--- config.mk ---
export PLATFORM = asap7
export DESIGN_NAME = gnn_in_loader
export DESIGN_NICKNAME = d
export VERILOG_FILES = /design/src/rtl/gnn_pkg.sv /design/src/rtl/gnn_frame_cnt.sv /design/src/rtl/gnn_in_loader.sv
export SDC_FILE = /design/constraint.sdc
export NUM_CORES = 2
export LEC_CHECK = 0
export ABC_CLOCK_PERIOD_IN_PS = 220
export BUFFER_PORTS_ARGS = -buffer_cell BUFx2_ASAP7_75t_R
export CAP_MARGIN = 10
export CORE_ASPECT_RATIO = 0.7
export CORE_MARGIN = 1
export CORE_UTILIZATION = 53
export CORNER = BC
export CTS_CLUSTER_SIZE = 12
export DETAILED_ROUTE_END_ITERATION = 7
export PLACE_DENSITY = 0.83
export SLEW_MARGIN = 15
export SYNTH_ARGS = -nofsm -noshare
export SYNTH_HDL_FRONTEND = slang
export SYNTH_SLANG_ARGS = --single-unit
--- constraint.sdc ---
# times in ps, capacitances in fF
create_clock -name clk -period 220 [get_ports clk]
set_input_delay 0 -clock clk [delete_from_list [all_inputs] [get_ports clk]]
set_output_delay 0 -clock clk [all_outputs]
set_load 10 [all_outputs]
--- src/rtl/gnn_pkg.sv ---
// Shared sizing, frame layout and loader state encoding for the gnn input loader.
package gnn_pkg;

  localparam int WORD_W      = 16;
  localparam int N_NODE      = 4;
  localparam int N_FEAT      = 4;
  localparam int N_HID       = 4;
  localparam int N_OUT       = 2;
  localparam int FRAME_WORDS = 40;

  localparam int X_WORDS  = N_NODE * N_FEAT;
  localparam int W1_WORDS = N_FEAT * N_HID;
  localparam int W2_WORDS = N_HID * N_OUT;

  localparam int X_W     = X_WORDS * WORD_W;
  localparam int W1_W    = W1_WORDS * WORD_W;
  localparam int W2_W    = W2_WORDS * WORD_W;
  localparam int STAGE_W = FRAME_WORDS * WORD_W;

  localparam int CNT_W    = $clog2(FRAME_WORDS);
  localparam int SLOT_SH  = $clog2(WORD_W);
  localparam int RDY_W    = 2 * N_NODE;
  localparam int TMR_W    = 16;

  typedef enum logic [1:0] {
    ST_LOAD = 2'd0,
    ST_RUN  = 2'd1,
    ST_GAP  = 2'd2
  } state_t;

  function automatic logic all_ready(input logic [RDY_W-1:0] rdy);
    return &rdy;
  endfunction

endpackage

--- src/rtl/gnn_frame_cnt.sv ---
// Word index within a frame; flags the clean final word and framing errors.
module gnn_frame_cnt
  import gnn_pkg::*;
(
  input  logic             clk,
  input  logic             rst,
  input  logic             accept,
  input  logic             last,
  output logic [CNT_W-1:0] idx,
  output logic             frame_done,
  output logic             frame_bad
);

  logic at_end;

  assign at_end     = (idx == CNT_W'(FRAME_WORDS - 1));
  assign frame_done = accept && at_end && last;
  // s_last must coincide exactly with the final word; either mismatch is an error
  assign frame_bad  = accept && (at_end != last);

  always_ff @(posedge clk) begin
    if (rst) begin
      idx <= '0;
    end else if (frame_done || frame_bad) begin
      idx <= '0;
    end else if (accept) begin
      idx <= idx + 1'b1;
    end
  end

endmodule

--- src/rtl/gnn_in_loader.sv ---
// Streams 40-word frames into a staging buffer and hands them to the gnn core,
// sequencing in_ready through LOAD / RUN / GAP with a bounded RUN phase.
//
//   state   | meaning
//   --------+-----------------------------------------------------------
//   ST_LOAD | waiting for a complete frame (streamed or already staged)
//   ST_RUN  | in_ready high; waiting for all result flags or timeout
//   ST_GAP  | single idle cycle with in_ready low before next load
module gnn_in_loader
  import gnn_pkg::*;
#(
  parameter int TIMEOUT = 64
) (
  input  logic              clk,
  input  logic              rst,
  input  logic [WORD_W-1:0] s_data,
  input  logic              s_valid,
  input  logic              s_last,
  output logic              s_ready,
  input  logic [RDY_W-1:0]  out_rdy,
  output logic [X_W-1:0]    x_flat,
  output logic [W1_W-1:0]   w1_flat,
  output logic [W2_W-1:0]   w2_flat,
  output logic              in_ready,
  output logic              frame_err,
  output logic              timeout
);

  state_t             state_q, state_d;
  logic [STAGE_W-1:0] stage_q, stage_wr;
  logic               stage_full_q;
  logic [TMR_W-1:0]   tmr_q;
  logic               run_first_q;
  logic [X_W-1:0]     x_q;
  logic [W1_W-1:0]    w1_q;
  logic [W2_W-1:0]    w2_q;
  logic               in_ready_q, frame_err_q, timeout_q;

  logic               accept;
  logic [CNT_W-1:0]   idx;
  logic               frame_done, frame_bad;
  logic               commit, set_full, tmo_hit, run_enter;

  assign s_ready = !stage_full_q;
  assign accept  = s_valid && s_ready;

  gnn_frame_cnt u_frame_cnt (
    .clk        (clk),
    .rst        (rst),
    .accept     (accept),
    .last       (s_last),
    .idx        (idx),
    .frame_done (frame_done),
    .frame_bad  (frame_bad)
  );

  // Staging with the current word merged in, so a LOAD-state commit on word 39
  // already carries that word.
  always_comb begin
    stage_wr = stage_q;
    if (accept) begin
      stage_wr[{idx, {SLOT_SH{1'b0}}} +: WORD_W] = s_data;
    end
  end

  always_comb begin
    state_d  = state_q;
    commit   = 1'b0;
    tmo_hit  = 1'b0;
    set_full = 1'b0;
    case (state_q)
      ST_LOAD: begin
        if (stage_full_q || frame_done) begin
          commit  = 1'b1;
          state_d = ST_RUN;
        end
      end
      ST_RUN: begin
        set_full = frame_done;
        if (!run_first_q && all_ready(out_rdy)) begin
          state_d = ST_GAP;
        end else if (tmr_q == '0) begin
          tmo_hit = 1'b1;
          state_d = ST_GAP;
        end
      end
      ST_GAP: begin
        set_full = frame_done;
        state_d  = ST_LOAD;
      end
      default: begin
        state_d = ST_LOAD;
      end
    endcase
  end

  assign run_enter = (state_q != ST_RUN) && (state_d == ST_RUN);

  always_ff @(posedge clk) begin
    if (rst) begin
      state_q      <= ST_LOAD;
      stage_q      <= '0;
      stage_full_q <= 1'b0;
      tmr_q        <= '0;
      run_first_q  <= 1'b0;
      x_q          <= '0;
      w1_q         <= '0;
      w2_q         <= '0;
      in_ready_q   <= 1'b0;
      frame_err_q  <= 1'b0;
      timeout_q    <= 1'b0;
    end else begin
      state_q     <= state_d;
      stage_q     <= stage_wr;
      run_first_q <= run_enter;
      in_ready_q  <= (state_d == ST_RUN);
      frame_err_q <= frame_bad;
      timeout_q   <= tmo_hit;

      if (set_full) begin
        stage_full_q <= 1'b1;
      end else if (commit) begin
        stage_full_q <= 1'b0;
      end

      // Down-counter: RUN cycle n sees TIMEOUT-1-n, so zero marks the last allowed cycle
      if (run_enter) begin
        tmr_q <= TMR_W'(TIMEOUT - 1);
      end else if (state_q == ST_RUN && tmr_q != '0) begin
        tmr_q <= tmr_q - 1'b1;
      end

      if (commit) begin
        x_q  <= stage_wr[0 +: X_W];
        w1_q <= stage_wr[X_W +: W1_W];
        w2_q <= stage_wr[X_W + W1_W +: W2_W];
      end
    end
  end

  assign x_flat    = x_q;
  assign w1_flat   = w1_q;
  assign w2_flat   = w2_q;
  assign in_ready  = in_ready_q;
  assign frame_err = frame_err_q;
  assign timeout   = timeout_q;

endmodule

# Word level (Yosys, flattened, before mapping)
# Index checks and enable logic that the tools add are counted.
word_totals:
  regBits: 1309
  output_inout_bits: 644
  word_cells: 60
  in_bits: 28
op_classes:
  eq_ne: 6
  bitwise: 1
  n_shift: 2
  addsub: 3
  n_mux: 14
  n_reduce_logical: 21
ops:
  columns: ["cell", "count"]
  rows:
  - ["$bwmux 640", 1]
  - ["$mux 640", 1]
  - ["$shift 16x12->640 const A", 1]
  - ["$shiftx 16x12->640", 1]
  - ["$logic_not 16->1", 1]
  - ["$reduce_bool 16->1", 1]
  - ["$sub 16x1->16 const B", 1]
  - ["$mux 6", 2]
  - ["$neg 10->12", 1]
  - ["$reduce_and 8->1", 1]
  - ["$logic_and 1x1->1", 7]
  - ["$add 6x1->6 const B", 1]
  - ["$eq 6x6->1 const B", 1]
  - ["$mux 1", 6]
  - ["$mux 2", 3]
  - ["$reduce_or 2->1", 3]
  - ["$eq 2x1->1 const B", 2]
  - ["$pmux 2 s2", 1]
  - ["$reduce_bool 2->1", 2]
  - ["$reduce_or 3->1", 1]
  - ["$eq 2x2->1 const B", 1]
  - ["$logic_not 1->1", 2]
  - ["$logic_not 2->1", 1]
  - ["$logic_or 1x1->1", 2]
  - ["other kinds (3)", 3]

# Longest topological paths before layout
depth:
  depth_word: 10
  mapped_depth: 11
  ltp_nobuf: 6

# By module
# From an unflattened synthesis, not the netlist that was laid out.
hier_totals:
  hier_cells: 5969
  area_unflattened_um2: 796.870
by_module_without_submodules:
  columns: ["module", "area_each_um2", "instances", "cells_per_inst", "seq_area_each_um2"]
  rows:
  - ["gnn_in_loader", 791.504, 1, 5930, 379.663]
  - ["gnn_frame_cnt", 5.365, 1, 39, 1.750]

# Worst setup path after synthesis
# No wires, ideal clock.
synth_timing:
  path_type: "reg-to-reg"
  from: "register stage_full_q"
  to: "register stage_q[278]"
  path_slack_ps: -54.6
  t_arrival_ps: 259.6
  setup_time_ps: 15.0
  n_path_buf: 5
  period_less_slack_ps: 274.6
  stages_incl_launch_ff: 11
  required_time_ps: 205.0
  path_cell_list: "DFFHQNx1 -> BUFx2 -> AND3x1 -> BUFx4f -> OA211x2 -> BUFx2 -> OA21x2 -> BUFx3 -> BUFx4f -> OAI22x1 -> AND2x2"
synth_via:
  elab_chain_len: 3
synth_lines:
  columns: ["element", "line", "rtl"]
  rows:
  - ["start, declared", "gnn_in_loader.sv:31", "logic stage_full_q;"]
  - ["start signal, assigned", "gnn_in_loader.sv:103", "stage_full_q <= 1'b0;"]
  - ["start signal, assigned", "gnn_in_loader.sv:121", "stage_full_q <= 1'b1;"]
  - ["start signal, assigned", "gnn_in_loader.sv:123", "stage_full_q <= 1'b0;"]
  - ["$logic_not 1->1", "gnn_in_loader.sv:44", "assign s_ready = !stage_full_q;"]
  - ["$logic_and 1x1->1", "gnn_in_loader.sv:45", "assign accept = s_valid && s_ready;"]
  - ["$mux 640", "gnn_in_loader.sv:61", "if (accept) begin"]
  - ["end signal, assigned", "gnn_in_loader.sv:114", "stage_q <= stage_wr;"]
  - ["end, declared", "gnn_in_loader.sv:30", "logic [STAGE_W-1:0] stage_q, stage_wr;"]
# Every way passes these cells.
# A chain may end at the register's enable or synchronous reset.

# Worst setup path in the final report
layout_timing:
  from: "register u_frame_cnt.idx[2]"
  to: "register w1_q[112], in the netlist w1_flat[112]"
layout_via:
  elab_chain_len: 6
  word_cells_on_any_way: 11
  cone_classes: "add/sub (1); eq/ne (1); shift (2); mux (4); reduce/logical (3)"
layout_lines:
  columns: ["element", "line", "rtl"]
  rows:
  - ["start, declared", "gnn_frame_cnt.sv:9", "output logic [CNT_W-1:0] idx,"]
  - ["start signal, assigned", "gnn_frame_cnt.sv:27", "idx <= idx + 1'b1;"]
  - ["branches (longest 6 deep; another with $neg 10->12)", null, null]
  - ["end signal, assigned", "gnn_in_loader.sv:135", "w1_q <= stage_wr[X_W +: W1_W];"]
  - ["end, declared", "gnn_in_loader.sv:35", "logic [W1_W-1:0] w1_q;"]
# Parallel ways; which one is timed is not known.

==> impl_metrics.json <==
{
  "route.detailed.drc": 0,
  "syn_area_um2": 741,
  "clock_sinks": 1308,
  "gp_congestion": 0.590,
  "power_density_mw_per_mm2": 23000,
  "placed_area_um2": 812,
  "critPathMostFrequentCell": "BUFx12f",
  "drive_gt1_frac": 0.355,
  "critPathArrivalTime_ps": 312,
  "cp_slowest_cell": "DFFHQNx1",
  "synth_top_area_cell": "DFFHQNx1",
  "die_x_um": 46.7,
  "num_antenna_cells": 0,
  "ys.flop_type": "DFFHQNx1",
  "max_freq_ghz": 4.02,
  "fin_nets": 6044,
  "report.final.hold_viol_count": 0,
  "vias": 50500,
  "worst_slew_pin_slew_ps": 231,
  "relSlewSlack": 0.277,
  "routed_wl_um": 19600,
  "die_h_um": 33.3,
  "cts.clk_slew.worst_paths_ps": 10,
  "drtIter0Drc": 1140,
  "setup_viol": 1180,
  "worstSetupPathType": "reg -> reg",
  "grt_pass1_wl_um": 28000,
  "ant_nets": 0,
  "finClkSkew_ps": 8.40,
  "pre_cts_ws_ps": -20.3,
  "synth_nets": 5126,
  "cp_cell_sequence": "OR2x2 > OR5x1 > AO21x2 > OR2x6 > BUFx12f > BUFx3 > BUFx12f > OAI22x1",
  "critical_path_buf_inv_count": 3,
  "hold_path_class": "in -> reg",
  "crit_path_start_kind": "flop",
  "yosys_warnings": 1,
  "htree_num_levels": 3,
  "finalPower_uw": 20300,
  "grt_util_all_layers": 0.146,
  "fin_crit_ps": 249,
  "vdd_drop_max_mv": 12.3,
  "syn_inst": 5098,
  "cp.required_ps": 283,
  "grt_pass1_vias": 45100,
  "period_share": 1.13,
  "yosysMostFrequentCell": "DFFHQNx1",
  "grt_max_degree": 57,
  "cap_violations": 0,
  "slowest_delay_ps": 44,
  "clk_latency_ps": 81,
  "status": "finished, violations left",
  "syn_to_final_growth_pct": 19.3,
  "crit_family": "simple AND/OR/NAND/NOR gates",
  "num_rows": 115,
  "wire_per_inst_um": 3.11,
  "synth-seq-cells": 1308,
  "rsz0062_at_grt": "true",
  "yosysUniqueCellTypes": 31,
  "yosys-top-cells-count": "DFFHQNx1 (1308), OAI22x1 (696), INVx1 (691)",
  "synthTopCellsByArea": "DFFHQNx1 (51%), OAI22x1 (14%), AOI21x1 (4.7%)",
  "worst_slack_ps": -29.0,
  "syn_avg_cell_area_um2": 0.145,
  "violations": "negative setup slack",
  "synth_top_area_frac": 0.515,
  "clock_tree.buffer_depth": 3,
  "portBuffers": 671,
  "slew_violations": 0,
  "ios": 672,
  "dr.pass1.iters": 5,
  "dp.final_hpwl_um": 13700,
  "cts_root_buffer": "BUFx16f",
  "start_util": 0.535,
  "setup-tns-final_ps": -16482,
  "async_reset_ff_frac": 0,
  "cts_tree": "built",
  "coreArea_mm2": 0.00138,
  "yosysSeqAreaShare": 0.515,
  "die-area_mm2": 0.00155,
  "crit_path_max_fanout": 15,
  "cp-end-kind": "flop",
  "finish.instance_area_um2": 883,
  "grt_overflow": 0,
  "cts_buffers": 118,
  "vias_per_cell": 8.00,
  "fin_util": 0.638,
  "p_leak_uw": 0.605
}
[metrics by stage]
step                      instances  hold slack (ps)
final                          6308             14.5
after global routing           6308             11.0
after CTS                      6268             1.55
after detailed placement       6035             32.7
after global placement         6035             32.4
after floorplan                5098             12.8
[tightest hold or removal path, cell delays in order]
cell,delay [ps]
BUFx2,11
BUFx2,12
BUFx2,12
BUFx2,18
BUFx3,15
NAND2x1,16
OAI22x1,8
AND2x2,14
[cells by family after synthesis]
family                 count (synthesis)  synth area share
flip-flops                          1308             0.515
XOR/XNOR                              13           0.00281
buffers and inverters               1123            0.0927
AO/OA/AOI/OAI                       1429             0.243
AND/OR/NAND/NOR                     1225             0.146
[sequential cells by signal, summed over array words and instances (netlist names)]
signal / count
stage_q: 640
stage_full_q: 1
u_frame_cnt.idx: 6
frame_err: 1
state_q: 2
run_first_q: 1
w2_flat: 128
x_flat: 256
timeout: 1
w1_flat: 256
tmr_q: 16
[final cells by class]
type	instances	area [µm²]
Fill cell	5812	502
Multi-Input combinational cell	2669	296
Timing Repair Buffer	1228	116
Tap cell	288	8.40
Sequential cell	1308	381
Clock buffer	120	51.1
Clock inverter	4	0.875
Inverter	691	30.3
[metal layers]
metal,part of all wire,routed length (µm),vias to the layer above,global-route usage
M1,-,-,18400,-
M2,0.35,6860,27700,0.339
M3,0.49,9580,3606,0.298
M4,0.12,2450,753,0.0428
M5,0.038,737,12,0.0330
M6,0.00087,17,0,0.000436
M7,0,0,-,0
[power breakdown]
group | switching [µW] | internal (µW)
combinational | 545 | 214
sequential | 6.31 | 9020
clock | 3450 | 7090
total | 4000 | 16300
[cell usage in the layout, fill, tap and decap left out, drive strengths merged]
cell        n
AND2      222
AND3       67
AND4       20
AND5        9
AO21      134
AO22       16
AOI21     299
AOI211      1
BUF      1348
CKINVDC     1
DFFHQN   1308
INV       694
NAND2     313
NAND3       4
NOR2      282
NOR3        2
OA21      234
OA211      36
OA22       10
OAI21       3
OAI22     696
OR2       233
OR3        69
OR4         3
OR5         2
XNOR2      10
XOR2        4
[worst paths after layout]
kind                            from      endpoint  slack, ps  cells past startpoint
setup / recovery  u_frame_cnt.idx[2]  w1_flat[112]        -29                      8
hold reg to reg         stage_q[225]   x_flat[225]         28                      1
setup reg to reg  u_frame_cnt.idx[2]  w1_flat[112]        -29                      8
hold / removal             s_data[2]  stage_q[114]         14                      8
[what timing repair did]
item | 4_1_cts | 5_1_grt
setup buffers | 3 | 25
hold endpoints to repair | 717 | 0
cloned | 6 | 15
resized for setup | 53 | 79
endpoints found under the setup margin | 1088 | 1223
hold buffers | 100 | 0
pin swaps | 12 | 14
(Power assumes the default switching activity.)
